--- src/rtl/seven_seg_pkg.sv ---
// Shared constants for the seven-segment receive monitor: segment patterns, bit indices,
// FSM encoding and the counter sequence helper (honours SEVEN_SEG_MONITOR_HEX_EN).
package seven_seg_pkg;

  localparam int SEG_A_BIT = 0;
  localparam int SEG_B_BIT = 1;
  localparam int SEG_C_BIT = 2;
  localparam int SEG_D_BIT = 3;
  localparam int SEG_E_BIT = 4;
  localparam int SEG_F_BIT = 5;
  localparam int SEG_G_BIT = 6;
  localparam int SEG_W     = SEG_G_BIT + 1;

  // Active-high {G..A} patterns
  localparam logic [SEG_W-1:0] SEG_0 = 7'h3F;
  localparam logic [SEG_W-1:0] SEG_1 = 7'h06;
  localparam logic [SEG_W-1:0] SEG_2 = 7'h5B;
  localparam logic [SEG_W-1:0] SEG_3 = 7'h4F;
  localparam logic [SEG_W-1:0] SEG_4 = 7'h66;
  localparam logic [SEG_W-1:0] SEG_5 = 7'h6D;
  localparam logic [SEG_W-1:0] SEG_6 = 7'h7D;
  localparam logic [SEG_W-1:0] SEG_7 = 7'h07;
  localparam logic [SEG_W-1:0] SEG_8 = 7'h7F;
  localparam logic [SEG_W-1:0] SEG_9 = 7'h6F;
  localparam logic [SEG_W-1:0] SEG_HEX_A = 7'h77;
  localparam logic [SEG_W-1:0] SEG_HEX_B = 7'h7C;
  localparam logic [SEG_W-1:0] SEG_HEX_C = 7'h39;
  localparam logic [SEG_W-1:0] SEG_HEX_D = 7'h5E;
  localparam logic [SEG_W-1:0] SEG_HEX_E = 7'h79;
  localparam logic [SEG_W-1:0] SEG_HEX_F = 7'h71;

  typedef enum logic {
    S_SETTLE = 1'b0,
    S_HOLD   = 1'b1
  } state_t;

  // Value the display counter shows after {tens,ones}
  function automatic logic [7:0] seq_next(input logic [3:0] tens, input logic [3:0] ones);
`ifdef SEVEN_SEG_MONITOR_HEX_EN
    return {tens, ones} + 8'd1;
`else
    if (ones != 4'd9)
      return {tens, ones + 4'd1};
    else if (tens != 4'd9)
      return {tens + 4'd1, 4'd0};
    else
      return 8'h00;
`endif
  endfunction

endpackage

--- src/rtl/seven_segment_monitor_if.sv ---
// Pin-side and report-side signals of the seven-segment monitor; the monitor is the slave.
interface seven_segment_monitor_if #(
  parameter int ERR_W = 8
);
  import seven_seg_pkg::*;

  logic [SEG_W-1:0] i_Segment1;
  logic [SEG_W-1:0] i_Segment2;
  logic [3:0]       o_Tens;
  logic [3:0]       o_Ones;
  logic             o_Valid;
  logic             o_Invalid;
  logic             o_Seq_Error;
  logic [ERR_W-1:0] o_Error_Count;

  modport master (
    output i_Segment1, i_Segment2,
    input  o_Tens, o_Ones, o_Valid, o_Invalid, o_Seq_Error, o_Error_Count
  );

  modport slave (
    input  i_Segment1, i_Segment2,
    output o_Tens, o_Ones, o_Valid, o_Invalid, o_Seq_Error, o_Error_Count
  );
endinterface

--- src/rtl/seven_seg_pattern_decode.sv ---
// Combinational active-high segment pattern -> digit decoder.
// SEVEN_SEG_MONITOR_HEX_EN adds the A..F glyphs.
module seven_seg_pattern_decode
  import seven_seg_pkg::*;
(
  input  logic [SEG_W-1:0] pattern,
  output logic [3:0]       digit,
  output logic             valid
);

  always_comb begin
    digit = 4'd0;
    valid = 1'b1;
    case (pattern)
      SEG_0: digit = 4'd0;
      SEG_1: digit = 4'd1;
      SEG_2: digit = 4'd2;
      SEG_3: digit = 4'd3;
      SEG_4: digit = 4'd4;
      SEG_5: digit = 4'd5;
      SEG_6: digit = 4'd6;
      SEG_7: digit = 4'd7;
      SEG_8: digit = 4'd8;
      SEG_9: digit = 4'd9;
`ifdef SEVEN_SEG_MONITOR_HEX_EN
      SEG_HEX_A: digit = 4'hA;
      SEG_HEX_B: digit = 4'hB;
      SEG_HEX_C: digit = 4'hC;
      SEG_HEX_D: digit = 4'hD;
      SEG_HEX_E: digit = 4'hE;
      SEG_HEX_F: digit = 4'hF;
`endif
      default: valid = 1'b0;
    endcase
  end

endmodule

--- src/rtl/seven_segment_monitor.sv ---
// Seven-segment receive monitor: debounces the two digit patterns, decodes them and checks
// the counter sequence. SEVEN_SEG_MONITOR_HEX_EN selects hex digits and mod-256 sequencing.
module seven_segment_monitor
  import seven_seg_pkg::*;
#(
  parameter int STABLE_CYCLES = 4,
  parameter int ERR_W         = 8
) (
  input logic                    i_Clk,
  input logic                    i_Reset,
  seven_segment_monitor_if.slave bus
);

  localparam int                CNT_W   = $clog2(STABLE_CYCLES + 1);
  localparam logic [CNT_W-1:0] CNT_MAX = CNT_W'(STABLE_CYCLES);
  localparam logic [CNT_W-1:0] CNT_HIT = CNT_W'(STABLE_CYCLES - 1);

  logic [2*SEG_W-1:0] samp_p0, samp_p1;
  logic [CNT_W-1:0]   stab_cnt;
  state_t             state, state_nxt;
  logic               changed, stable_hit, accept;
  logic [3:0]         tens_dig, ones_dig;
  logic               tens_ok, ones_ok;
  logic               seq_bad, base_vld;
  logic [7:0]         expect_val;
  logic [3:0]         tens_q, ones_q;
  logic               valid_q, invalid_q, seq_err_q;
  logic [ERR_W-1:0]   err_cnt_q;

  function automatic logic [ERR_W-1:0] sat_inc(input logic [ERR_W-1:0] v);
    return (&v) ? v : v + 1'b1;
  endfunction

  // Stage p0/p1: raw active-low pins and their previous sample; stability run counter
  always_ff @(posedge i_Clk) begin
    if (i_Reset) begin
      samp_p0  <= '1;
      samp_p1  <= '1;
      stab_cnt <= '0;
    end else begin
      samp_p0 <= {bus.i_Segment1, bus.i_Segment2};
      samp_p1 <= samp_p0;
      if (changed)
        stab_cnt <= '0;
      else if (stab_cnt != CNT_MAX)
        stab_cnt <= stab_cnt + 1'b1;
    end
  end

  assign changed    = (samp_p0 != samp_p1);
  assign stable_hit = !changed && (stab_cnt == CNT_HIT);

  seven_seg_pattern_decode u_dec_tens (
    .pattern (~samp_p0[2*SEG_W-1:SEG_W]),
    .digit   (tens_dig),
    .valid   (tens_ok)
  );

  seven_seg_pattern_decode u_dec_ones (
    .pattern (~samp_p0[SEG_W-1:0]),
    .digit   (ones_dig),
    .valid   (ones_ok)
  );

  always_ff @(posedge i_Clk) begin
    if (i_Reset) state <= S_SETTLE;
    else         state <= state_nxt;
  end

  always_comb begin
    state_nxt = state;
    case (state)
      S_SETTLE: if (stable_hit) state_nxt = S_HOLD;
      S_HOLD:   if (changed)    state_nxt = S_SETTLE;
      default:                  state_nxt = S_SETTLE;
    endcase
  end

  always_comb begin
    accept = (state == S_SETTLE) && stable_hit;
  end

  // Displayed value doubles as the baseline; a clear to 00 is always legal
  assign expect_val = seq_next(tens_q, ones_q);
  assign seq_bad    = base_vld && ({tens_dig, ones_dig} != expect_val) &&
                      ({tens_dig, ones_dig} != 8'h00);

  // Stage p2: reported outputs
  always_ff @(posedge i_Clk) begin
    if (i_Reset) begin
      tens_q    <= '0;
      ones_q    <= '0;
      valid_q   <= 1'b0;
      invalid_q <= 1'b0;
      seq_err_q <= 1'b0;
      err_cnt_q <= '0;
      base_vld  <= 1'b0;
    end else begin
      valid_q   <= 1'b0;
      seq_err_q <= 1'b0;
      if (accept) begin
        if (tens_ok && ones_ok) begin
          tens_q    <= tens_dig;
          ones_q    <= ones_dig;
          invalid_q <= 1'b0;
          valid_q   <= 1'b1;
          seq_err_q <= seq_bad;
          base_vld  <= 1'b1;
          if (seq_bad) err_cnt_q <= sat_inc(err_cnt_q);
        end else begin
          invalid_q <= 1'b1;
          base_vld  <= 1'b0;
        end
      end
    end
  end

  assign bus.o_Tens        = tens_q;
  assign bus.o_Ones        = ones_q;
  assign bus.o_Valid       = valid_q;
  assign bus.o_Invalid     = invalid_q;
  assign bus.o_Seq_Error   = seq_err_q;
  assign bus.o_Error_Count = err_cnt_q;

endmodule

--- src/flat_wrapper.sv ---
// flat-port wrapper written by rule: the top's interface ports become plain ports
module seven_segment_monitor_flat import seven_seg_pkg::*;
#(
  parameter int STABLE_CYCLES = 4,
  parameter int ERR_W         = 8
)
  (i_Clk, i_Reset, bus_i_Segment1, bus_i_Segment2, bus_o_Tens, bus_o_Ones, bus_o_Valid, bus_o_Invalid, bus_o_Seq_Error, bus_o_Error_Count);
  seven_segment_monitor_if #(.ERR_W(ERR_W)) bus_i ();
  input logic i_Clk;
  input logic i_Reset;
  input wire logic [$bits(bus_i.i_Segment1)-1:0] bus_i_Segment1;
  input wire logic [$bits(bus_i.i_Segment2)-1:0] bus_i_Segment2;
  output wire logic [$bits(bus_i.o_Tens)-1:0] bus_o_Tens;
  output wire logic [$bits(bus_i.o_Ones)-1:0] bus_o_Ones;
  output wire logic [$bits(bus_i.o_Valid)-1:0] bus_o_Valid;
  output wire logic [$bits(bus_i.o_Invalid)-1:0] bus_o_Invalid;
  output wire logic [$bits(bus_i.o_Seq_Error)-1:0] bus_o_Seq_Error;
  output wire logic [$bits(bus_i.o_Error_Count)-1:0] bus_o_Error_Count;
  assign bus_i.i_Segment1 = bus_i_Segment1;
  assign bus_i.i_Segment2 = bus_i_Segment2;
  assign bus_o_Tens = bus_i.o_Tens;
  assign bus_o_Ones = bus_i.o_Ones;
  assign bus_o_Valid = bus_i.o_Valid;
  assign bus_o_Invalid = bus_i.o_Invalid;
  assign bus_o_Seq_Error = bus_i.o_Seq_Error;
  assign bus_o_Error_Count = bus_i.o_Error_Count;
  seven_segment_monitor #(.STABLE_CYCLES(STABLE_CYCLES), .ERR_W(ERR_W)) u_core (.i_Clk(i_Clk), .i_Reset(i_Reset), .bus(bus_i));
endmodule
--- config.mk ---
export PLATFORM = asap7
export DESIGN_NAME = seven_segment_monitor_flat
export DESIGN_NICKNAME = d
export VERILOG_FILES = /design/src/rtl/seven_seg_pkg.sv /design/src/rtl/seven_segment_monitor_if.sv /design/src/rtl/seven_seg_pattern_decode.sv /design/src/rtl/seven_segment_monitor.sv /design/src/flat_wrapper.sv
export SDC_FILE = /design/constraint.sdc
export NUM_CORES = 1
export LEC_CHECK = 0
export BUFFER_PORTS_ARGS = -buffer_cell BUFx4_ASAP7_75t_R
export CORE_ASPECT_RATIO = 0.5
export CORE_MARGIN = 1
export CORE_UTILIZATION = 51
export CORNER = BC
export DETAILED_ROUTE_END_ITERATION = 12
export PLACE_DENSITY = 0.75
export SYNTH_ARGS = -nofsm -noshare
export SYNTH_HDL_FRONTEND = slang
export SYNTH_SLANG_ARGS = --single-unit
--- constraint.sdc ---
# times in ps, capacitances in fF
create_clock -name i_Clk -period 260 [get_ports i_Clk]
set_clock_uncertainty 15 [all_clocks]
set_input_delay 39 -clock i_Clk [delete_from_list [all_inputs] [get_ports i_Clk]]
set_output_delay 39 -clock i_Clk [all_outputs]
set_load 0.5 [all_outputs]
Word level (Yosys, flattened, before mapping) --
Cells that the tools add are included.
Storage, ports and cells: register bits 52, input bits 16, output and inout port bits 19, word-level logic and storage cells 73
Cells by class: add/sub/neg operators 4, equal/unequal tests 26, mux-type cells 11, bitwise logic cells 6, reduce and logical (&&, ||, !) cells 15
Operators with widths (number):
- 7-bit == test, second input constant | 14
- 4-bit case mux with 9 select lines | 2
- 7-bit by 3-bit == test with 1-bit output, second input constant | 4
- 10-bit OR reduction | 2
- 8-bit 2-to-1 mux | 2
- 7-bit by 6-bit == test with 1-bit output, second input constant | 2
- 14-bit inequality test | 1
- 7-bit NOT | 2
- 4-bit by 1-bit adder with 4-bit output, second input constant | 2
- 8-bit by 1-bit adder with 8-bit output, second input constant | 1
- 4-bit inequality test, second input constant | 2
- 8-bit inequality test | 1
- 8-bit AND reduction | 1
- 8-bit nonzero test | 1
- 1-bit 2-to-1 mux | 6
- 1-bit logical AND | 5
- 1-bit NOT | 4
- 4-bit AND reduction | 1
- 2-bit OR reduction | 2
- 3-bit by 1-bit adder with 3-bit output, second input constant | 1
- 3-bit by 2-bit == test with 1-bit output, second input constant | 1
- 3-bit inequality test, second input constant | 1
- 3-bit OR reduction | 1
- 1-bit case mux with 2 select lines | 1
- 2 further kinds | 2

Longest topological paths before layout --
depth after elaboration 7, mapped depth 10, mapped depth without buffers 8

Modules after synthesis --
A second synthesis with hierarchy kept.
Second synthesis, totals: cells, all modules 327, area, all modules 43.944 um^2
Modules (own cells, without submodules):
- seven_segment_monitor | times used 1, cells an instance 263, area an instance 37.062 um^2, sequential area each 15.163 um^2
- seven_seg_pattern_decode | times used 2, cells an instance 32, area an instance 3.441 um^2, sequential area each 0.000 um^2

Worst setup path before layout --
OpenSTA, ideal clock, no wires.
path type reg2reg, start point register u_core.samp_p0[11], end point register u_core.err_cnt_q[6] (netlist: u_core.bus.o_Error_Count[6]), arrival time 260.1 ps, required time 229.8 ps, slack -30.3 ps, stages on the path, launching flop included 11, period minus slack after synthesis 290.3 ps, path through DFFHQNx1 -> BUFx6f -> OR3x1 -> OR4x1 -> OA211x2 -> BUFx6f -> NAND3x2 -> AND4x1 -> AND5x2 -> AO31x2 -> AND3x2
Between the ends: word-level cells in the longest chain between the ends 7
Ends and longest elaborated chain:
- from (decl) | line seven_segment_monitor.sv:18 | logic [2*SEG_W-1:0] samp_p0, samp_p1;
- from (signal assigned) | line seven_segment_monitor.sv:41 | samp_p0 <= {bus.i_Segment1, bus.i_Segment2};
- 7-bit NOT | line seven_segment_monitor.sv:54 | .pattern (~samp_p0[2*SEG_W-1:SEG_W]),
- 7-bit == test / 7-bit by 3-bit == test with 1-bit output (equally long branches) | line seven_seg_pattern_decode.sv:14 | case (pattern)
- 4-bit case mux with 9 select lines | line seven_seg_pattern_decode.sv:14
- 8-bit inequality test | line seven_segment_monitor.sv:85 | assign seq_bad = base_vld && ({tens_dig, ones_dig} != expect_val) &&
- 1-bit logical AND (2 in series) | line seven_segment_monitor.sv:85
- 4-bit AND reduction (no source line) *
- to (signal assigned) | line seven_segment_monitor.sv:109 | if (seq_bad) err_cnt_q <= sat_inc(err_cnt_q);
- to (decl) | line seven_segment_monitor.sv:28 | logic [ERR_W-1:0] err_cnt_q;
Every way passes the cells marked *; elsewhere a longest branch is shown, timed or not. A chain may end at the register's enable or synchronous reset.

Worst setup path after layout --
start point register u_core.samp_p0[11], end point register u_core.err_cnt_q[4] (netlist: u_core.bus.o_Error_Count[4])
The elaborated chain is that of the path after synthesis.

==> results by group <==
Synthesis
  • Unique masters post-synth: 36
  • Primary FF master, synth: DFFHQNx1
  • Post-synthesis compound-gate area fraction: 0.133
  • Average size of a mapped cell: 0.134 um2
  • Mapped Area: 40.8 um2
  • Adder-cell share of the synthesized area: 0
  • Ys Warns: 1
  • Post-synthesis simple-gate area fraction: 0.319
  • Post-synthesis xor/xnor area fraction: 0.0951
  • Main combinational cell family by area after synthesis: simple AND/OR/NAND/NOR gates
  • Synthesis-stage register bit count: 52
  • Synth Net Count: 321
  • Asr flop ratio synth: 0
  • Post-synthesis sequential area ratio: 0.372
  • Mapped Cells: 305

Setup path
  • CP arrival: 291 ps
  • Crit path buf inv count: 4
  • CP required: 276 ps
  • Reg2reg end: u_core.bus.o_Error_Count[4]
  • Max stage delay on crit path: 44 ps
  • Slowest stage cell, crit path: DFFHQNx1
  • R2r setup slk: -14 ps
  • Top Family by Delay on Critical Path: simple AND/OR/NAND/NOR gates
  • Crit-path most repeated cell: BUFx3
  • Crit path cell chain: BUFx3, BUFx3, XNOR2x2, AND4x1, AND5x1, BUFx3, AND3x1, NAND2x1, BUFx3, OA31x2, AOI211x1
  • Top fanout value on the critical path: 4
  • R2R cell count: 11
  • Critical path launch point type: flip-flop
  • R2R Path Start: u_core.samp_p0[11]
  • CP endpoint kind: flip-flop
  • Worst setup path class: flip-flop to flip-flop

Drt
  • DRT M2 WL: 316 um
  • Detailed-routed wire length on M3: 362 um
  • WL final: 761 um
  • M4 WL: 65 um
  • Remaining DRCs: 0
  • Via-per-instance ratio: 6.61
  • DR WL/cell: 1.66 um
  • Post-DRT Antenna Nets: 0
  • Vias: 3,028
  • First drt pass iteration count: 4
  • Initial drt markers: 67

CTS
  • Longest Clk Path Bufs: 2
  • CTS tree: done
  • Clock slew at reported path FFs: 21 ps
  • H-tree depth: 2
  • Root buffer cell: BUFx4
  • Clk sink count: 52
  • Clock insertion delay at the later pin of the skew report: 44 ps
  • TritonCTS Buffers: 5

Final layout
  • Area growth syn-to-layout: 31.8%
  • Share of layout cells above drive strength 1: 0.539
  • Diode count: 0
  • Nets@finish: 428
  • Commonest non-fill, non-tap cell in the layout: BUFx3
  • Commonest cells after routing, fill and taps aside: BUFx3, DFFHQNx1, BUFx4

Global routing
  • Total track usage: 0.0812
  • Vias in the first global route: 2,872
  • Largest net degree at the start of global routing: 20
  • Global-route wire length before repair: 1280 um
  • Global route total overflow: 0

Floorplanning
  • CORE AREA: 78.1 um2
  • Boundary Pins: 35
  • Initial Util: 0.522
  • Die area: 122 um2
  • Rows: 23
  • Die width: 14.6 um
  • Die Y-Extent: 8.32 um

Timing
  • Final Hold Fails: 0
  • Slew Limit Fails: 0
  • Unrepaired setup endpoints after global routing: true
  • Setup_tns: -76.5 ps
  • Period utilization: 1.06
  • Final setup viols: 9
  • Slew margin rel.: 0.722
  • Final min period: 274 ps
  • Maximum clock frequency: 3640 MHz
  • Final Worst Setup Slack: -14.4 ps
  • Worst Max-Slew Pin Slew: 89.0 ps

Placed design
  • HPWL after detailed placement: 591 um
  • Count of input and output buffers: 34
  • Placer Congestion: 0.565
  • DP Worst Slack: -22.6 ps

Min path
  • Hold crit path type: primary input to flip-flop
  • Min-delay src: bus_i_Segment1[3]
  • Hold depth: 3
  • WHS Endpoint: u_core.samp_p0[10]

Outcome
  • Status: finished, violations left
  • Failing checks: negative setup slack

Power and ir drop
  • Power Density: 10,400 nW/um2
  • Lkg Pwr: 40.0 nW
  • Peak VDD IR: 5.10 mV

Run
  • Maxcap violations: 0
worst max-delay path by stage:
stage                  startpoint                           to  slack (ps)  depth (start not counted)
5_1_grt        u_core.samp_p0[13]  u_core.bus.o_Error_Count[4]         -18                         11
6_report       u_core.samp_p0[11]  u_core.bus.o_Error_Count[4]         -14                         11
2_1_floorplan  u_core.samp_p0[11]  u_core.bus.o_Error_Count[3]         -28                         10
3_5_place_dp   u_core.samp_p0[11]  u_core.bus.o_Error_Count[3]         -23                          8
3_3_place_gp   u_core.samp_p0[11]  u_core.bus.o_Error_Count[3]         -17                          8
4_1_cts        u_core.samp_p0[12]  u_core.bus.o_Error_Count[4]         -12                         10
registers in the layout, indices dropped and copies added (netlist names):
| signal | cells |
|---|---|
| u_core.state | 1 |
| u_core.bus.o_Seq_Error | 1 |
| u_core.bus.o_Ones | 4 |
| u_core.stab_cnt | 3 |
| u_core.samp_p0 | 14 |
| u_core.samp_p1 | 14 |
| u_core.base_vld | 1 |
| u_core.bus.o_Invalid | 1 |
| u_core.bus.o_Tens | 4 |
| u_core.bus.o_Valid | 1 |
| u_core.bus.o_Error_Count | 8 |
per-layer routing:
metal,track usage,vias to the layer above,share of wire
M1,-,1254,-
M2,0.186,1582,0.42
M3,0.162,166,0.48
M4,0.0276,26,0.085
M5,0.0171,0,0.021
M6,0,0,0
M7,0,-,0
per-stage QoR:
stage | std cells | instance area [um2] | power, mW | hold slack, ps | utilization
finish | 458 | 53.8 | 0.560 | 8.82 | 0.688
global route | 458 | 53.8 | 0.575 | 7.48 | 0.688
CTS | 453 | 53.0 | 0.560 | -0.379 | 0.678
detailed placement | 420 | 49.2 | 0.390 | 24.1 | 0.630
global placement | 420 | 49.2 | 0.389 | 23.9 | 0.630
floorplan | 305 | 41.2 | 0.371 | 22.6 | -
area by class of cell:
| class | count | area, um2 |
|---|---|---|
| Sequential cell | 52 | 15.3 |
| Clock buffer | 7 | 0.816 |
| Multi-Input combinational cell | 197 | 23.5 |
| Fill cell | 389 | 24.4 |
| Timing Repair Buffer | 119 | 11.2 |
| Inverter | 37 | 1.66 |
| Tap cell | 46 | 1.34 |
cell usage after synthesis, types with 2 or more instances:
cell | n | area, um2
BUFx6f | 3 | 0.437
OR2x2 | 19 | 1.66
OA21x2 | 5 | 0.510
AO31x2 | 2 | 0.467
XOR2x2 | 6 | 0.962
AND2x2 | 4 | 0.350
AOI221x1 | 2 | 0.408
XNOR2x2 | 16 | 2.57
NOR2x1 | 6 | 0.525
OR5x1 | 4 | 0.467
OR4x1 | 8 | 0.816
AOI21x1 | 3 | 0.350
AND4x1 | 12 | 1.22
AND5x1 | 9 | 1.05
OA31x2 | 2 | 0.437
OR3x1 | 13 | 1.14
XNOR2x1 | 2 | 0.350
OAI21x1 | 2 | 0.233
INVx1 | 37 | 1.62
NOR3x1 | 2 | 0.321
NAND3x1 | 5 | 0.802
BUFx3 | 2 | 0.175
AND3x1 | 11 | 0.962
BUFx2 | 15 | 1.09
AO21x1 | 8 | 0.700
DFFHQNx1 | 52 | 15.2
NAND2x1 | 29 | 2.54
OA211x2 | 17 | 1.98
OR4x2 | 2 | 0.233
worst register-to-register path: stages (launching register included):
cell	delay [ps]
DFFHQNx1	44
BUFx3	17
BUFx3	13
XNOR2x2	21
AND4x1	26
AND5x1	31
BUFx3	18
AND3x1	20
NAND2x1	12
BUFx3	16
OA31x2	16
AOI211x1	13
cell families after synthesis:
family	count (synthesis)
AO/OA/AOI/OAI	43
XOR/XNOR	24
buffers and inverters	57
flip-flops	52
AND/OR/NAND/NOR	129
where the power goes:
| group | leakage (nW) | total, mW | switching (mW) | internal [mW] |
|---|---|---|---|---|
| Sequential | 7.90 | 0.311 | 0.00601 | 0.305 |
| Combinational | 31.5 | 0.0809 | 0.0331 | 0.0478 |
| Clock | 0.652 | 0.168 | 0.0908 | 0.0773 |
repair_timing:
action,4_1_cts,5_1_grt
resized for setup,12,6
hold buffers,14,1
setup buffers,12,4
gates cloned,1,0
setup endpoints to repair,10,14
pin swaps,21,12
endpoints found under the hold margin,15,1
(Power assumes the default switching activity.)
